[config.mk]
export PLATFORM = asap7
export DESIGN_NAME = spi_reg_ctrl
export DESIGN_NICKNAME = d
export VERILOG_FILES = /design/src/rtl/spi_reg_ctrl.sv
export SDC_FILE = /design/constraint.sdc
export NUM_CORES = 1
export LEC_CHECK = 0
export BUFFER_PORTS_ARGS = -buffer_cell BUFx4_ASAP7_75t_R
export CAP_MARGIN = 25
export CORE_MARGIN = 2.5
export CORE_UTILIZATION = 45
export CORNER = TC
export CTS_BUF_LIST = BUFx2_ASAP7_75t_R
export CTS_CLUSTER_DIAMETER = 8
export DETAILED_ROUTE_END_ITERATION = 10
export GPL_TIMING_DRIVEN = 0
export HOLD_SLACK_MARGIN = 12.0
export PLACE_DENSITY = 0.68
export SLEW_MARGIN = 20
export SYNTH_ARGS = -nofsm -noshare
export SYNTH_HDL_FRONTEND = slang
export SYNTH_SLANG_ARGS = --single-unit
[constraint.sdc]
# times in ps, capacitances in fF
create_clock -name clk -period 380 [get_ports clk]
set_clock_uncertainty 10 [all_clocks]
set_input_delay 57 -clock clk [delete_from_list [all_inputs] [get_ports clk]]
set_output_delay 57 -clock clk [all_outputs]
set_load 3 [all_outputs]
[src/rtl/spi_reg_ctrl.sv]
// ---------------------------------------------------------------------------
// spi_reg_ctrl
//   Oversampled SPI (mode 0) slave that owns the expander's configuration
//   register bank. The SPI pins are synchronised into clk, 16-bit frames
//   {RW, addr[6:0], data[7:0]} are assembled MSB first, and each complete
//   frame either writes one register or reads one back on spi_miso.
//
// Ports
//   clk        in   internal clock, all logic on posedge
//   rst_n      in   asynchronous active-low reset (deasserted synchronously)
//   spi_sck    in   SPI clock, mode 0, at most clk/8
//   spi_en     in   frame enable, active high
//   spi_mosi   in   serial data in, MSB first
//   spi_miso   out  serial read-back data, changes after SCK falling edges
//   regs_flat  out  register bank, reg i at [i*DATA_W +: DATA_W]
//   wr_strobe  out  one-cycle pulse when a register is written
//   wr_addr    out  address of the last write
//   frame_err  out  one-cycle pulse on a malformed or out-of-range frame
// ---------------------------------------------------------------------------
module spi_reg_ctrl #(
  parameter int NREGS       = 8,
  parameter int DATA_W      = 8,
  parameter int SYNC_STAGES = 2
) (
  input  logic                      clk,
  input  logic                      rst_n,
  input  logic                      spi_sck,
  input  logic                      spi_en,
  input  logic                      spi_mosi,
  output logic                      spi_miso,
  output logic [NREGS*DATA_W-1:0]   regs_flat,
  output logic                      wr_strobe,
  output logic [6:0]                wr_addr,
  output logic                      frame_err
);

  localparam int         AW       = (NREGS > 1) ? $clog2(NREGS) : 1;
  localparam logic [4:0] CNT_ADDR = 5'd8;
  localparam logic [4:0] CNT_FULL = 5'd16;
  localparam logic [4:0] CNT_MAX  = 5'd17;

  typedef enum logic [1:0] {
    S_IDLE,
    S_ADDR,
    S_DATA,
    S_CHECK
  } state_e;

  // Bit counter saturates one past a full frame so that any overlong
  // frame is still distinguishable from a correct one.
  function automatic logic [4:0] sat_inc(input logic [4:0] c);
    return (c >= CNT_MAX) ? CNT_MAX : c + 5'd1;
  endfunction

  function automatic logic addr_ok(input logic [6:0] a);
    return int'({25'd0, a}) < NREGS;
  endfunction

  // Reset: asserts immediately, releases on a clock edge
  logic [1:0] rst_sync_q;
  logic       rst_int_n;

  always_ff @(posedge clk or negedge rst_n) begin
    if (!rst_n) rst_sync_q <= 2'b00;
    else        rst_sync_q <= {rst_sync_q[0], 1'b1};
  end
  assign rst_int_n = rst_sync_q[1];

  // Pin synchronisers and edge detection
  logic [SYNC_STAGES-1:0] sck_sync_q, en_sync_q, mosi_sync_q;
  logic                   sck_prev_q, en_prev_q;
  logic                   sck_s, en_s, mosi_s;
  logic                   sck_rise, sck_fall, en_rise, en_fall;

  always_ff @(posedge clk or negedge rst_int_n) begin
    if (!rst_int_n) begin
      sck_sync_q  <= '0;
      en_sync_q   <= '0;
      mosi_sync_q <= '0;
      sck_prev_q  <= 1'b0;
      en_prev_q   <= 1'b0;
    end else begin
      sck_sync_q  <= {sck_sync_q[SYNC_STAGES-2:0], spi_sck};
      en_sync_q   <= {en_sync_q[SYNC_STAGES-2:0], spi_en};
      mosi_sync_q <= {mosi_sync_q[SYNC_STAGES-2:0], spi_mosi};
      sck_prev_q  <= sck_s;
      en_prev_q   <= en_s;
    end
  end

  assign sck_s    = sck_sync_q[SYNC_STAGES-1];
  assign en_s     = en_sync_q[SYNC_STAGES-1];
  assign mosi_s   = mosi_sync_q[SYNC_STAGES-1];
  assign sck_rise = sck_s & ~sck_prev_q;
  assign sck_fall = ~sck_s & sck_prev_q;
  assign en_rise  = en_s & ~en_prev_q;
  assign en_fall  = ~en_s & en_prev_q;

  // Frame FSM and datapath
  state_e      state_q, state_d;
  logic [4:0]  bit_cnt_q, bit_cnt_d, cnt_nxt;
  logic [15:0] shift_q, shift_d, shift_nxt;
  logic [7:0]  tx_q, tx_d;
  logic        rd_q, rd_d;
  logic        miso_q, miso_d;
  logic        pend_q, pend_d;
  logic        wr_strobe_q, wr_strobe_d;
  logic        frame_err_q, frame_err_d;
  logic [6:0]  wr_addr_q, wr_addr_d;
  logic        wr_en;
  logic [6:0]  rd_addr;
  logic [DATA_W-1:0] regs_q [NREGS];

  assign shift_nxt = {shift_q[14:0], mosi_s};
  assign cnt_nxt   = sat_inc(bit_cnt_q);
  assign rd_addr   = shift_nxt[6:0];

  always_comb begin
    state_d     = state_q;
    bit_cnt_d   = bit_cnt_q;
    shift_d     = shift_q;
    tx_d        = tx_q;
    rd_d        = rd_q;
    miso_d      = miso_q;
    pend_d      = pend_q;
    wr_strobe_d = 1'b0;
    frame_err_d = 1'b0;
    wr_addr_d   = wr_addr_q;
    wr_en       = 1'b0;

    case (state_q)
      S_IDLE: begin
        miso_d = 1'b0;
        if (en_rise || pend_q) begin
          state_d   = S_ADDR;
          bit_cnt_d = '0;
          shift_d   = '0;
          rd_d      = 1'b0;
          pend_d    = 1'b0;
        end
      end

      S_ADDR: begin
        if (sck_rise) begin
          shift_d   = shift_nxt;
          bit_cnt_d = cnt_nxt;
          if (cnt_nxt == CNT_ADDR) begin
            // RW and address are complete: preload the read-back byte now
            // so the first data bit can leave on the very next SCK fall.
            state_d = S_DATA;
            rd_d    = shift_nxt[7];
            tx_d    = addr_ok(rd_addr) ? regs_q[rd_addr[AW-1:0]] : 8'h00;
          end
        end
        // A coincident final SCK edge is captured above before the check.
        if (en_fall) state_d = S_CHECK;
      end

      S_DATA: begin
        if (sck_rise) begin
          shift_d   = shift_nxt;
          bit_cnt_d = cnt_nxt;
        end
        if (rd_q && sck_fall) begin
          miso_d = tx_q[7];
          tx_d   = {tx_q[6:0], 1'b0};
        end
        if (en_fall) state_d = S_CHECK;
      end

      S_CHECK: begin
        miso_d  = 1'b0;
        state_d = S_IDLE;
        // A new frame starting during the check is remembered, not dropped.
        if (en_rise) pend_d = 1'b1;
        if (bit_cnt_q == CNT_FULL && addr_ok(shift_q[14:8])) begin
          if (!shift_q[15]) begin
            wr_en       = 1'b1;
            wr_strobe_d = 1'b1;
            wr_addr_d   = shift_q[14:8];
          end
        end else begin
          frame_err_d = 1'b1;
        end
      end

      default: state_d = S_IDLE;
    endcase
  end

  always_ff @(posedge clk or negedge rst_int_n) begin
    if (!rst_int_n) begin
      state_q     <= S_IDLE;
      bit_cnt_q   <= '0;
      shift_q     <= '0;
      tx_q        <= '0;
      rd_q        <= 1'b0;
      miso_q      <= 1'b0;
      pend_q      <= 1'b0;
      wr_strobe_q <= 1'b0;
      frame_err_q <= 1'b0;
      wr_addr_q   <= '0;
    end else begin
      state_q     <= state_d;
      bit_cnt_q   <= bit_cnt_d;
      shift_q     <= shift_d;
      tx_q        <= tx_d;
      rd_q        <= rd_d;
      miso_q      <= miso_d;
      pend_q      <= pend_d;
      wr_strobe_q <= wr_strobe_d;
      frame_err_q <= frame_err_d;
      wr_addr_q   <= wr_addr_d;
    end
  end

  // Register bank, written only from the check state
  always_ff @(posedge clk or negedge rst_int_n) begin
    if (!rst_int_n) begin
      for (int i = 0; i < NREGS; i++) regs_q[i] <= '0;
    end else if (wr_en) begin
      regs_q[shift_q[8 +: AW]] <= shift_q[DATA_W-1:0];
    end
  end

  for (genvar g = 0; g < NREGS; g++) begin : g_flat
    assign regs_flat[g*DATA_W +: DATA_W] = regs_q[g];
  end

  assign spi_miso  = miso_q;
  assign wr_strobe = wr_strobe_q;
  assign wr_addr   = wr_addr_q;
  assign frame_err = frame_err_q;

endmodule

[asap7_excerpts/config.mk]
# Excerpt of asap7/config.mk
# The design's config.mk overrides what is set with ?=.
export DONT_USE_CELLS          = *x1p*_ASAP7* *xp*_ASAP7*
export DONT_USE_CELLS          += SDF* ICG*
export IO_PLACER_H             ?= M4
export IO_PLACER_V             ?= M5
export PLACE_DENSITY ?= 0.60
export MIN_ROUTING_LAYER       ?= M2
export MIN_CLK_ROUTING_LAYER   ?= M4
export MAX_ROUTING_LAYER       ?= M7
[asap7_excerpts/tech.lef]
# Excerpt of asap7/lef/asap7_tech_1x_201209.lef
LAYER M1
  TYPE ROUTING ;
  DIRECTION VERTICAL ;
  PITCH 0.036 ;
  WIDTH 0.018 ;
END M1
LAYER M2
  TYPE ROUTING ;
  DIRECTION HORIZONTAL ;
  WIDTH 0.018 ;
  PITCH 0.045 0.036 ;
END M2
LAYER M3
  TYPE ROUTING ;
  DIRECTION VERTICAL ;
  PITCH 0.036 ;
  WIDTH 0.018 ;
END M3
LAYER M4
  TYPE ROUTING ;
  DIRECTION HORIZONTAL ;
  PITCH 0.048 ;
  WIDTH 0.024 ;
END M4
LAYER M5
  TYPE ROUTING ;
  DIRECTION VERTICAL ;
  PITCH 0.048 ;
  WIDTH 0.024 ;
END M5
LAYER M6
  TYPE ROUTING ;
  DIRECTION HORIZONTAL ;
  PITCH 0.064 ;
  WIDTH 0.032 ;
END M6
LAYER M7
  TYPE ROUTING ;
  DIRECTION VERTICAL ;
  PITCH 0.064 ;
  WIDTH 0.032 ;
  TYPE ROUTING ;
  DIRECTION VERTICAL ;
END M7
# Excerpt of asap7/lef/asap7sc7p5t_28_R_1x_220121a.lef
SITE asap7sc7p5t
  CLASS CORE ;
  SIZE 0.054 BY 0.270 ;
END asap7sc7p5t
[asap7_excerpts/setRC.tcl]
# Excerpt of asap7/setRC.tcl
# kohm/um and fF/um, for estimates until the routed wires are extracted.
set_layer_rc -layer M2 -resistance 4.62311E-02 -capacitance 1.84542E-01
set_layer_rc -layer M3 -resistance 3.63251E-02 -capacitance 1.53955E-01
set_layer_rc -layer M4 -resistance 2.03083E-02 -capacitance 1.89434E-01
set_layer_rc -layer M5 -resistance 1.93005E-02 -capacitance 1.71593E-01
set_layer_rc -layer M6 -resistance 1.18619E-02 -capacitance 1.76146E-01
set_layer_rc -layer M7 -resistance 1.25311E-02 -capacitance 1.47030E-01
set_wire_rc -signal -resistance 3.23151E-02 -capacitance 1.73323E-01
set_wire_rc -clock -resistance 5.13971E-02 -capacitance 1.44549E-01
[asap7_excerpts/cells.lib]
/* An excerpt, not the whole library; the values are those that the flow read. It holds, for a
   selection of cell families, the type with the most instances after synthesis of run 1. Some cells
   of the worst setup path after layout of run 1 are included. Delay tables are given for some arcs
   of that path. The other tables are samples, cut to their first index points. Units and nominal
   conditions, the same in each file, are given once. Other cells, attributes and tables are
   omitted. */
/* asap7/lib/NLDM/asap7sc7p5t_INVBUF_RVT_TT_nldm_220122.lib.gz */
library (asap7sc7p5t_INVBUF_RVT_TT_nldm_211120) {
  delay_model : table_lookup;
  capacitive_load_unit (1,ff);
  leakage_power_unit : "1pW";
  time_unit : "1ps";
  voltage_unit : "1V";
  nom_temperature : 25;
  nom_voltage : 0.7;
  operating_conditions (PVT_0P7V_25C) {
    process : 1;
    temperature : 25;
    voltage : 0.7;
  }
  cell (INVx1_ASAP7_75t_R) {
    area : 0.04374;
    leakage_power () {
      value : 51.1588;
    }
    pin (Y) {
      direction : output;
      function : "!A";
    }
    pin (A) {
      direction : input;
      capacitance : 0.619928;
    }
  }
}
/* asap7/lib/NLDM/asap7sc7p5t_SEQ_RVT_TT_nldm_220123.lib */
library (asap7sc7p5t_SEQ_RVT_TT_nldm_220123) {
  lu_table_template (delay_template_7x7) {
    variable_1 : input_net_transition;
    variable_2 : total_output_net_capacitance;
  }
  power_lut_template (passive_power_template_7x1) {
    variable_1 : input_transition_time;
  }
  cell (DFFASRHQNx1_ASAP7_75t_R) {
    area : 0.37908;
    leakage_power () {
      value : 288.555;
    }
    pin (QN) {
      direction : output;
      function : "IQN";
      timing () {
        related_pin : "CLK";
        timing_sense : non_unate;
        timing_type : rising_edge;
        cell_fall (delay_template_7x7) {
          index_1 ("5, 10, 20, 40, 80, 160, 320");
          index_2 ("0.72, 1.44, 2.88, 5.76, 11.52, 23.04, 46.08");
          values ( \
            "52.3163, 58.133, 67.2161, 80.6453, 102.26, 141.037, 216.121", \
            "54.0278, 59.8579, 68.9454, 82.3745, 103.994, 142.767, 217.848", \
            "57.3852, 63.2169, 72.3062, 85.7377, 107.359, 146.133, 221.215", \
            "63.0432, 68.8819, 77.9739, 91.4094, 113.046, 151.79, 226.828", \
            "71.2421, 77.1001, 86.1947, 99.6339, 121.274, 160.028, 235.072", \
            "82.509, 88.3227, 97.4044, 110.844, 132.466, 171.227, 246.26", \
            "97.6352, 103.419, 112.47, 125.896, 147.549, 186.348, 261.403" \
          );
        }
      }
    }
    pin (CLK) {
      direction : input;
      capacitance : 0.462899;
      internal_power () {
        when : "(!D * !RESETN * !SETN * !QN)";
        rise_power (passive_power_template_7x1) {
          index_1 ("5, 10, 20");
          values ( \
            "0.267014, 0.264108, 0.259228" \
          );
        }
      }
    }
    pin (D) {
      direction : input;
      capacitance : 0.561679;
    }
    pin (RESETN) {
      direction : input;
      capacitance : 0.73979;
    }
    pin (SETN) {
      direction : input;
      capacitance : 1.07945;
    }
    ff (IQN,IQNN) {
      clear : "!SETN";
      clocked_on : "CLK";
      next_state : "!D";
      preset : "!RESETN";
    }
  }
}
/* asap7/lib/NLDM/asap7sc7p5t_SIMPLE_RVT_TT_nldm_211120.lib.gz */
library (asap7sc7p5t_SIMPLE_RVT_TT_nldm_211120) {
  lu_table_template (delay_template_7x7_x1) {
    variable_1 : input_net_transition;
    variable_2 : total_output_net_capacitance;
  }
  power_lut_template (power_template_7x7_x1) {
    variable_1 : input_transition_time;
    variable_2 : total_output_net_capacitance;
  }
  cell (NAND2x1_ASAP7_75t_R) {
    area : 0.08748;
    leakage_power () {
      value : 91.2355;
    }
    pin (Y) {
      direction : output;
      function : "(!A) + (!B)";
      internal_power () {
        related_pin : "B";
        rise_power (power_template_7x7_x1) {
          index_1 ("5, 10");
          index_2 ("0.72, 1.44");
          values ( \
            "0.193895, 0.201608", \
            "0.186267, 0.19231" \
          );
        }
      }
    }
    pin (A) {
      direction : input;
      capacitance : 0.990183;
    }
    pin (B) {
      direction : input;
      capacitance : 0.990331;
    }
  }
  cell (OR5x1_ASAP7_75t_R) {
    area : 0.11664;
    pin (Y) {
      direction : output;
      function : "(A) + (B) + (C) + (D) + (E)";
      timing () {
        related_pin : "E";
        timing_sense : positive_unate;
        timing_type : combinational;
        cell_fall (delay_template_7x7_x1) {
          index_1 ("5, 10, 20, 40, 80, 160, 320");
          index_2 ("0.72, 1.44, 2.88, 5.76, 11.52, 23.04, 46.08");
          values ( \
            "45.4282, 49.9858, 57.2298, 69.0952, 89.6148, 127.793, 202.651", \
            "46.5301, 51.051, 58.3369, 70.1981, 90.7104, 128.885, 203.747", \
            "48.4148, 52.9409, 60.2208, 72.0801, 92.6114, 130.787, 205.631", \
            "51.6454, 56.1852, 63.4548, 75.3126, 95.836, 134.026, 208.878", \
            "56.4926, 61.1164, 68.4875, 80.4544, 101.062, 139.182, 214.048", \
            "62.7173, 67.5539, 75.1443, 87.3886, 108.389, 146.953, 221.826", \
            "71.0968, 76.2651, 84.3625, 97.1768, 118.579, 157.382, 232.573" \
          );
        }
      }
    }
    pin (A) {
      direction : input;
      capacitance : 0.516661;
    }
    pin (B) {
      direction : input;
      capacitance : 0.469667;
    }
    pin (C) {
      direction : input;
      capacitance : 0.468006;
    }
    pin (D) {
      direction : input;
      capacitance : 0.468636;
    }
    pin (E) {
      direction : input;
      capacitance : 0.505944;
    }
  }
}
## After elaboration in Yosys (flattened, before gate mapping)

Cells that the tools add are included.

| operators by class | value |
|---|---|
| equal/unequal tests | 14 |
| muxes and demuxes | 37 |
| reduce and logical (&&, ||, !) cells | 19 |
| order comparisons | 6 |
| add/subtract/negate cells | 1 |
| bitwise gates (word level) | 11 |

Operator list:

| operator | count |
|---|---|
| bitwise mux 64 bit | 1 |
| two-way mux 8 bit | 7 |
| two-way mux 16 bit | 2 |
| case mux 16 bit (2 select lines) | 1 |
| binary-select mux 8 bit (select 3 bit) | 1 |
| demux 8 bit (select 3 bit) | 1 |
| case mux 8 bit (2 select lines) | 1 |
| two-way mux 5 bit | 3 |
| less-than comparator 7 x 4 -> 1 bit (second input constant) | 2 |
| != test 2 bit (second input constant) | 6 |
| AND reduction 4 bit | 3 |
| two-way mux 1 bit | 10 |
| two-way mux 2 bit | 5 |
| case mux 5 bit (2 select lines) | 1 |
| nonzero test 2 bit | 5 |
| AND reduction 3 bit | 3 |
| greater-or-equal comparator 4 bit (second input constant) | 2 |
| NOT 3 -> 4 bit | 2 |
| case mux 2 bit (4 select lines) | 1 |
| != test 3 bit (second input constant) | 2 |
| case mux 1 bit (2 select lines) | 3 |
| adder 5 x 1 -> 5 bit (second input constant) | 1 |
| == test 5 x 4 -> 1 bit (second input constant) | 1 |
| == test 5 bit (second input constant) | 1 |
| other kinds (12) | 23 |

| storage, ports and cells | value |
|---|---|
| bits of input ports | 5 |
| flip-flop bits (word level) | 117 |
| word-level logic and storage cells | 112 |

## Longest topological paths before layout

Gate-level depths: netlist of run 1.

| logic depth | value |
|---|---|
| word-level depth | 8 |
| gate-level depth with buffers | 7 |
| gate-level depth less buffers | 5 |

## Worst setup path after synthesis of run 1

Ideal clock, no wire load.

| timing path | value |
|---|---|
| path type | reg-to-reg |
| from | reg bit_cnt_q[0] |
| to | reg tx_q[0] |
| stages on the path, launching flop included | 7 |
| required time | 341.7 ps |
| setup slack | 60.6 ps |
| data arrival time | 281.1 ps |
| setup time | 28.3 ps |
| cell sequence | DFFASRHQNx1 OR3x1 OR5x1 OAI22x1 BUFx6f NAND2x1 OAI22x1 |

| between the ends | value |
|---|---|
| word-level cells in the longest chain between the ends | 5 |

RTL lines:

| what | RTL line | source |
|---|---|---|
| start, declared | 101 | `logic [4:0] bit_cnt_q, bit_cnt_d, cnt_nxt;` |
| start signal, assigned | 205 | `bit_cnt_q <= bit_cnt_d;` |
| adder 5 x 1 -> 5 bit / greater-or-equal comparator 5 bit (equally long branches) | 52 | `return (c >= CNT_MAX) ? CNT_MAX : c + 5'd1;` |
| two-way mux 5 bit * | 52 |  |
| == test 5 x 4 -> 1 bit * | 147 | `if (cnt_nxt == CNT_ADDR) begin` |
| != test 2 bit (no source line) * | -- |  |
| AND reduction 4 bit (no source line) * | -- |  |
| end signal, assigned | 207 | `tx_q <= tx_d;` |
| end, declared | 103 | `logic [7:0] tx_q, tx_d;` |

Mark *: on every way between the ends. The rest lies on a longest branch, timed or not.
A chain may end at the register's enable or synchronous reset.

## Worst setup path after layout of run 1

Ends and elaborated chain as after synthesis.

## The excerpt's cells in the synthesized netlist of run 1

Cells by type:

| cell type | count | total area (µm²) |
|---|---|---|
| DFFASRHQNx1 | 117 | 44.352 |
| INVx1 | 105 | 4.593 |
| NAND2x1 | 90 | 7.873 |
| OR5x1 | 1 | 0.117 |
| types not in the excerpt (24) | 272 | 28.169 |
| total | 585 | 85.103 |

## Cell delays on the worst setup path of the routed design of run 1

With extracted wires. A load is pins plus wire; the timer also models wire resistance, so a delay can differ from the table's value at that load.

| launch | value |
|---|---|
| path type | reg-to-reg |
| clock arrival at the launching flip-flop | 80.7 ps |

Arcs:

| cell type | timing arc | edges | input wire delay (ps) | slew at the input (ps) | fanout | output load (fF) | cell delay (ps) | arrival at the output (ps) |
|---|---|---|---|---|---|---|---|---|
| DFFASRHQNx1 | CLK -> QN | rise -> fall | 0.0 | 31.3 | 5 | 3.40 | 77.8 | 158.5 |
| OR3x1 | A -> Y | fall -> fall | 0.3 | 42.3 | 4 | 3.06 | 45.8 | 204.5 |
| OR5x1 | E -> Y | fall -> fall | 0.3 | 28.7 | 4 | 3.58 | 64.3 | 269.2 |
| OAI22x1 | B2 -> Y | fall -> rise | 0.5 | 37.6 | 7 | 10.27 | 58.6 | 328.3 |
| BUFx6f | A -> Y | rise -> rise | 2.2 | 104.8 | 10 | 8.90 | 39.1 | 369.7 |
| NAND2x1 | A -> Y | rise -> fall | 1.0 | 20.5 | 1 | 1.22 | 12.4 | 383.0 |
| OAI22x1 | B2 -> Y | fall -> rise | 0.1 | 12.8 | 1 | 0.78 | 14.8 | 398.0 |

| at the end point | value |
|---|---|
| data arrival time | 398.0 ps |
| required time | 430.4 ps |
| setup slack | 32.4 ps |

==> run summary, run 1 <==
Status: completed
Via count: 6,150
Post-CTS Setup Inserts: 0
Yosys cell types: 28
Sequence of cells on the critical path: OR3x1, OR5x1, OAI22x1, BUFx6f, NAND2x1, OAI22x1
Final critical-path required period: 348 ps
# fillers: 1,018
Worst reg2reg path depth: 6
CTS tree: built
DRT antenna net count: 0
Root buffer cell: BUFx2
Count leader, synth: DFFASRHQNx1
Die Span X: 18.8 µm
Routability cong.: 0.580
Slew HR: 58.6%
Inserted Diodes: 0
Die area: 352 µm²
Slew Viols, Final: 0
M2 Use GR: 15.2%
Power density over the cells: 7740 nW/µm²
Clock Path Buffers: 2
Cell repeated most along the worst path: OAI22x1
Drt total wl: 2.00 mm
Seq/Total Area, Yosys: 52.1%
M2 wire length: 723 µm
Max-cap violation count: 0
Slowest CP cell: DFFASRHQNx1
Die Ht: 18.8 µm
DRT iter0 DRCs: 126
Area occupied by multi-input gates: 33.6 µm²
Syn Area/Cell: 0.145 µm²
GR Util M3: 14.2%
Top Usage Layer GRT: M2
Area growth syn-to-layout: 23.7%
Max VDD drop: 0.00294 V
Register area: 44.4 µm²
First-pass GRT wire length: 3.09 mm
Vias/cell: 6.61
Initial Util: 46.1%
Ys Warns: 1
Critical path data arrival time: 398 ps
Final WS setup: 32.4 ps
Total track usage: 7.07%
CP Data Required Time: 430 ps
Post-Place Setup Slack: 36.7 ps
Layout cell share with drive strength beyond 1: 34.4%
Clk sink count: 117
Max Clock Freq: 2880 MHz
I/O pin count: 79
Top cells by area, synth: DFFASRHQNx1 52%, NAND2x1 9.3%, OA21x2 8.6%
Port Buf Inserts: 78
Clock slew at reported path FFs: 31 ps
Core Rows: 50
Hold Violations, Final: 0
Critical path capture point type: flop
Wire length on M4: 232 µm
Largest net degree at the start of global routing: 47
Commonest cells post-synth: 117 x DFFASRHQNx1, 105 x INVx1, 90 x NAND2x1, 72 x OA21x2, 28 x BUFx2
DRT Pass-1 Iters: 4
Nets: 823
Actual slew at the worst max-slew pin: 132 ps
Clk Latency, worst-skew pair: 82 ps
Area of the core: 184 µm²
Crit path kind: reg -> reg
Seq cells post-synth: 117
Tcrit/Tclk final: 91.5%
Startpoint types: flop
DP Wirelength: 1.51 mm
RSZ-0062 raised after global routing: no
Hold WC Path Type: in -> async
Num CTS Buffers: 17
Most used DFF post-synth: DFFASRHQNx1
M4 Use GR: 3.39%
Global route overflow: 0
Post-Syn Area: 85.1 µm²
Yosys top cell area share: 52.1%
Htree depth: 4
Endpoints failing setup: 0
Power, Total: 0.815 mW
Synth area leader: DFFASRHQNx1
FFs w/ async S/R, synth: 100%
CP peak stage delay: 78 ps
Mapped Cells: 585
Detail Route M3 WL: 987 µm
Number of global-route vias before repair: 5,609
# DRC: 0
Crit path max fanout: 10
DR WL/cell: 2.15 µm
LEAKAGE: 86.8 nW
==> critical path, delay by kind of cell, from the launching register on <==
| family | cells | cell delay, ps |
|---|---|---|
| and+or+nand+nor | 3 | 122 |
| AOI/OAI and AO/OA | 2 | 73 |
| DFF | 1 | 78 |
| buffers and inverters | 1 | 39 |
==> timing repair <==
action,CTS,global route
resized for setup,0,0
endpoints found under the hold margin,5,3
hold buffers,14,3
==> report_power, final <==
| group | leakage [nW] | internal (mW) | total [mW] | switching [mW] |
|---|---|---|---|---|
| Sequential | 17.1 | 0.275 | 0.304 | 0.0285 |
| Combinational | 67.6 | 0.124 | 0.314 | 0.190 |
| Clock | 2.13 | 0.0621 | 0.198 | 0.136 |
==> cell type report <==
type	instances	share of cell area (%)
Inverter	105	4.40
Buffer	33	2.41
Multi-Input combinational cell	329	31.9
Timing Repair Buffer	97	9.35
Tie cell	118	4.90
Sequential cell	117	42.1
Clock inverter	12	0.748
Tap cell	100	2.77
Clock buffer	20	1.39
==> cell usage in the layout (no fill, tap or decap), types with 4 or more instances in the layout <==
| cell | n |
|---|---|
| BUFx4 | 78 |
| NAND3x1 | 8 |
| NAND2x1 | 90 |
| BUFx2 | 65 |
| AO21x1 | 18 |
| AND3x1 | 17 |
| AOI22x1 | 7 |
| INVx2 | 7 |
| OAI22x1 | 15 |
| BUFx3 | 4 |
| OA22x2 | 7 |
| INVx3 | 4 |
| AO32x1 | 4 |
| OA21x2 | 72 |
| NOR2x1 | 9 |
| INVx1 | 104 |
| OAI21x1 | 10 |
| AND2x2 | 21 |
| TIEHIx1 | 118 |
| OR3x1 | 16 |
| DFFASRHQNx1 | 117 |
| OA211x2 | 18 |
==> metal layers <==
metal	share of wire, %	up-vias
M6	0	0
M1	-	2246
M3	49	408
M2	36	3430
M5	3.0	0
M4	12	66
M7	0	-
==> worst paths after layout <==
kind	startpoint	to	slack (ps)
worst max-delay path	bit_cnt_q[0]	tx_q[0]	32
worst min-delay path	rst_n	rst_sync_q[0]	32
worst max register to register	bit_cnt_q[0]	tx_q[0]	32
worst min register to register	mosi_sync_q[0]	mosi_sync_q[1]	35
max in group asynchronous	rst_sync_q[1]	regs_flat[56]	180
min in group clk	mosi_sync_q[0]	mosi_sync_q[1]	35
==> registers in the layout, summed over array words and instances, names as in the netlist, 2 cells and up <==
| register | cells |
|---|---|
| wr_addr | 7 |
| tx_q | 8 |
| mosi_sync_q | 2 |
| regs_flat | 64 |
| rst_sync_q | 2 |
| state_q | 2 |
| en_sync_q | 2 |
| sck_sync_q | 2 |
| shift_q | 16 |
| bit_cnt_q | 5 |
==> cell families after synthesis <==
| kind of cell | after synthesis | synth area share (%) |
|---|---|---|
| flops | 117 | 52.1 |
| compound gates | 156 | 20.6 |
| buf+inv | 138 | 8.38 |
| other cells | 1 | 0.0514 |
| xor+xnor | 2 | 0.377 |
| simple gates | 171 | 18.5 |
==> stage by stage <==
step	instances	hold WS, ps	instance area [µm²]	TNS [ps]	util [%]
after floorplan	702	25.8	90.2	0	-
after global placement	880	36.8	101	-8005	54.8
after detailed placement	882	37.0	102	0	55.2
after CTS	928	13.5	105	0	57.0
after global routing	931	22.1	105	0	57.1
final	931	32.0	105	0	57.1
No activity file was read; power rests on OpenSTA's default activity.
==> run 2, diff against run 1 <==
--- a/config.mk
+++ b/config.mk
@@ -16,7 +16,7 @@
 export GPL_TIMING_DRIVEN = 0
 export HOLD_SLACK_MARGIN = 12.0
 export PLACE_DENSITY = 0.68
-export SLEW_MARGIN = 20
+export RECOVER_POWER = 50
 export SYNTH_ARGS = -nofsm -noshare
 export SYNTH_HDL_FRONTEND = slang
 export SYNTH_SLANG_ARGS = --single-unit
==> run 2 against run 1 <==
Via count fell by 0.37%. Non-clock buffer count rose by 1. Die area did not move. Critical endpoint unchanged. Largest cell class unchanged. Highest routed layer unchanged.
==> run summary, run 2 (same netlist as run 1, synthesis figures left out) <==
Post-CTS Setup Inserts: 0 (unchanged)
Area of the core: 184 µm² (unchanged)
Endpoints failing setup: 0 (unchanged)
GR Util M3: 14.3% (+0.10 points)
Hold_buf cts: 14 (unchanged)
Slew Viols, Final: 0 (unchanged)
Die Span X: 18.8 µm (unchanged)
CTS tree: built
Die Ht: 18.8 µm (unchanged)
Initial Util: 46.1% (unchanged)
Clock Path Buffers: 2 (unchanged)
Slew HR: 52.8% (-5.8 points)
Crit path kind: reg -> reg
Port Buf Inserts: 78 (unchanged)
Number of global-route vias before repair: 5,674 (+1.2%)
Clock slew at reported path FFs: 33 ps (+2 ps)
Power, Total: 0.815 mW (about the same)
Nets: 824 (+0.12%)
DP Wirelength: 1.53 mm (+0.79%)
Wire length on M4: 215 µm (-7.3%)
Power density over the cells: 7760 nW/µm² (+0.18%)
DRT antenna net count: 0 (unchanged)
Slowest CP cell: DFFASRHQNx1
Die area: 352 µm² (unchanged)
Clk Latency, worst-skew pair: 83 ps (about the same)
First-pass GRT wire length: 3.12 mm (+0.84%)
Hold Violations, Final: 0 (unchanged)
Top Usage Layer GRT: M2
DRT Pass-1 Iters: 4 (unchanged)
Max-cap violation count: 0 (unchanged)
Htree depth: 4 (unchanged)
Via count: 6,127 (-0.37%)
CP Data Required Time: 432 ps (about the same)
M2 wire length: 750 µm (+3.7%)
Critical path data arrival time: 400 ps (+2 ps)
Tcrit/Tclk final: 91.7% (+0.26 points)
Max VDD drop: 0.00294 V (about the same)
Detail Route M3 WL: 996 µm (+0.91%)
Cell repeated most along the worst path: OAI22x1
Area growth syn-to-layout: 23.5%
Delay-heaviest family, CP: simple AND/OR/NAND/NOR gates
Fin area: 105 µm² (-0.19%)
Largest register FFs: 64 (unchanged)
Total track usage: 7.12% (+0.053 points)
Vias/cell: 6.57 (-0.48%)
Layout cell share with drive strength beyond 1: 34.4% (-0.041 points)
Root buffer cell: BUFx2
Cell area after placement: 102 µm² (+0.30%)
M2 Use GR: 15.4% (+0.26 points)
Core Rows: 50 (unchanged)
Critical path capture point type: flop
RSZ-0062 raised after global routing: no
Reg2reg setup slack: 31 ps (about the same)
Max Clock Freq: 2870 MHz (-0.28%)
CP peak stage delay: 78 ps (about the same)
DRT iter0 DRCs: 115 (-8.7%)
Crit path max fanout: 10 (unchanged)
Commonest non-fill, non-tap cell in the layout: TIEHIx1
Actual slew at the worst max-slew pin: 151 ps (+18.6 ps)
Hold WC Path Type: in -> async
DR WL/cell: 2.17 µm (+1.0%)
Post_cts resized: 0 (unchanged)
Routability cong.: 0.580 (unchanged)
LEAKAGE: 86.4 nW (-0.48%)
Inserted Diodes: 0 (unchanged)
Drt total wl: 2.03 mm (+1.1%)
Most frequent cells in the layout: 118 x TIEHIx1, 117 x DFFASRHQNx1, 105 x INVx1, 90 x NAND2x1, 78 x BUFx4
Status: completed
Final critical-path required period: 349 ps (+0.980 ps)
Global route overflow: 0 (unchanged)
M4 Use GR: 3.19% (-0.20 points)
# DRC: 0 (unchanged)
Num CTS Buffers: 17 (unchanged)
I/O pin count: 79 (unchanged)
Largest net degree at the start of global routing: 40 (-15%)
Clk sink count: 117 (unchanged)
Sequence of cells on the critical path: OR3x1, OR5x1, OAI22x1, BUFx6f, NAND2x1, OAI22x1
Startpoint types: flop
CP bufs+invs: 1 (unchanged)
run 2: changes by cell type in the layout (fill, tap and decap cells not counted):
cell,change
BUFx16f,-1
BUFx2,+1
BUFx3,+1
INVx1,+1
INVx4,-1
run 2: metrics by stage:
step                hold WS, ps  setup WS, ps  instances  setup TNS (ps)  utilization [%]
floorplan                  25.8          5.53        702               0                -
global placement           36.8         -74.9        880           -8005             54.8
global route               21.3          22.0        932               0             57.0
detailed placement         37.0          35.7        883               0             55.4
CTS                        13.0          33.0        929               0             57.1
finish                     30.6          31.4        932               0             57.0
run 2: final timing paths:
check                                  to          start  cells past startpoint
min in group clk           mosi_sync_q[0]       spi_mosi                      5
setup reg to reg                  tx_q[0]   bit_cnt_q[0]                      6
hold / removal              rst_sync_q[0]          rst_n                      6
max in group asynchronous   regs_flat[18]  rst_sync_q[1]                      4
setup / recovery                  tx_q[0]   bit_cnt_q[0]                      6
hold reg to reg              en_sync_q[1]   en_sync_q[0]                      1
run 2: routing by layer:
| metal | part of all wire, % | vias to the layer above |
|---|---|---|
| M6 | 0 | 0 |
| M1 | - | 2248 |
| M2 | 37 | 3475 |
| M3 | 49 | 344 |
| M7 | 0 | - |
| M4 | 11 | 60 |
| M5 | 3.1 | 0 |
run 2: report_power, final:
part | switching, mW | total (mW) | internal [mW]
Sequential | 0.0287 | 0.304 | 0.275
Clock | 0.137 | 0.199 | 0.0621
Combinational | 0.189 | 0.313 | 0.123
Total | 0.355 | 0.815 | 0.460
run 2: worst register-to-register path, delay by kind of cell, from the launching register on:
family / cells / stage delay [ps]
AO/OA/AOI/OAI: 2 / 74
AND/OR/NAND/NOR: 3 / 125
flip-flops: 1 / 78
buffers and inverters: 1 / 42
run 2: final cells by class:
| class | count | area, µm² |
|---|---|---|
| buffer | 33 | 2.54 |
| clock buffer | 20 | 1.46 |
| clock inverter | 12 | 0.787 |
| fill | 1052 | 79.4 |
| inverter | 105 | 4.59 |
| multi-input combinational | 329 | 33.6 |
| sequential | 117 | 44.4 |
| tap | 100 | 2.92 |
| tie | 118 | 5.16 |
| timing repair buffer | 98 | 9.68 |
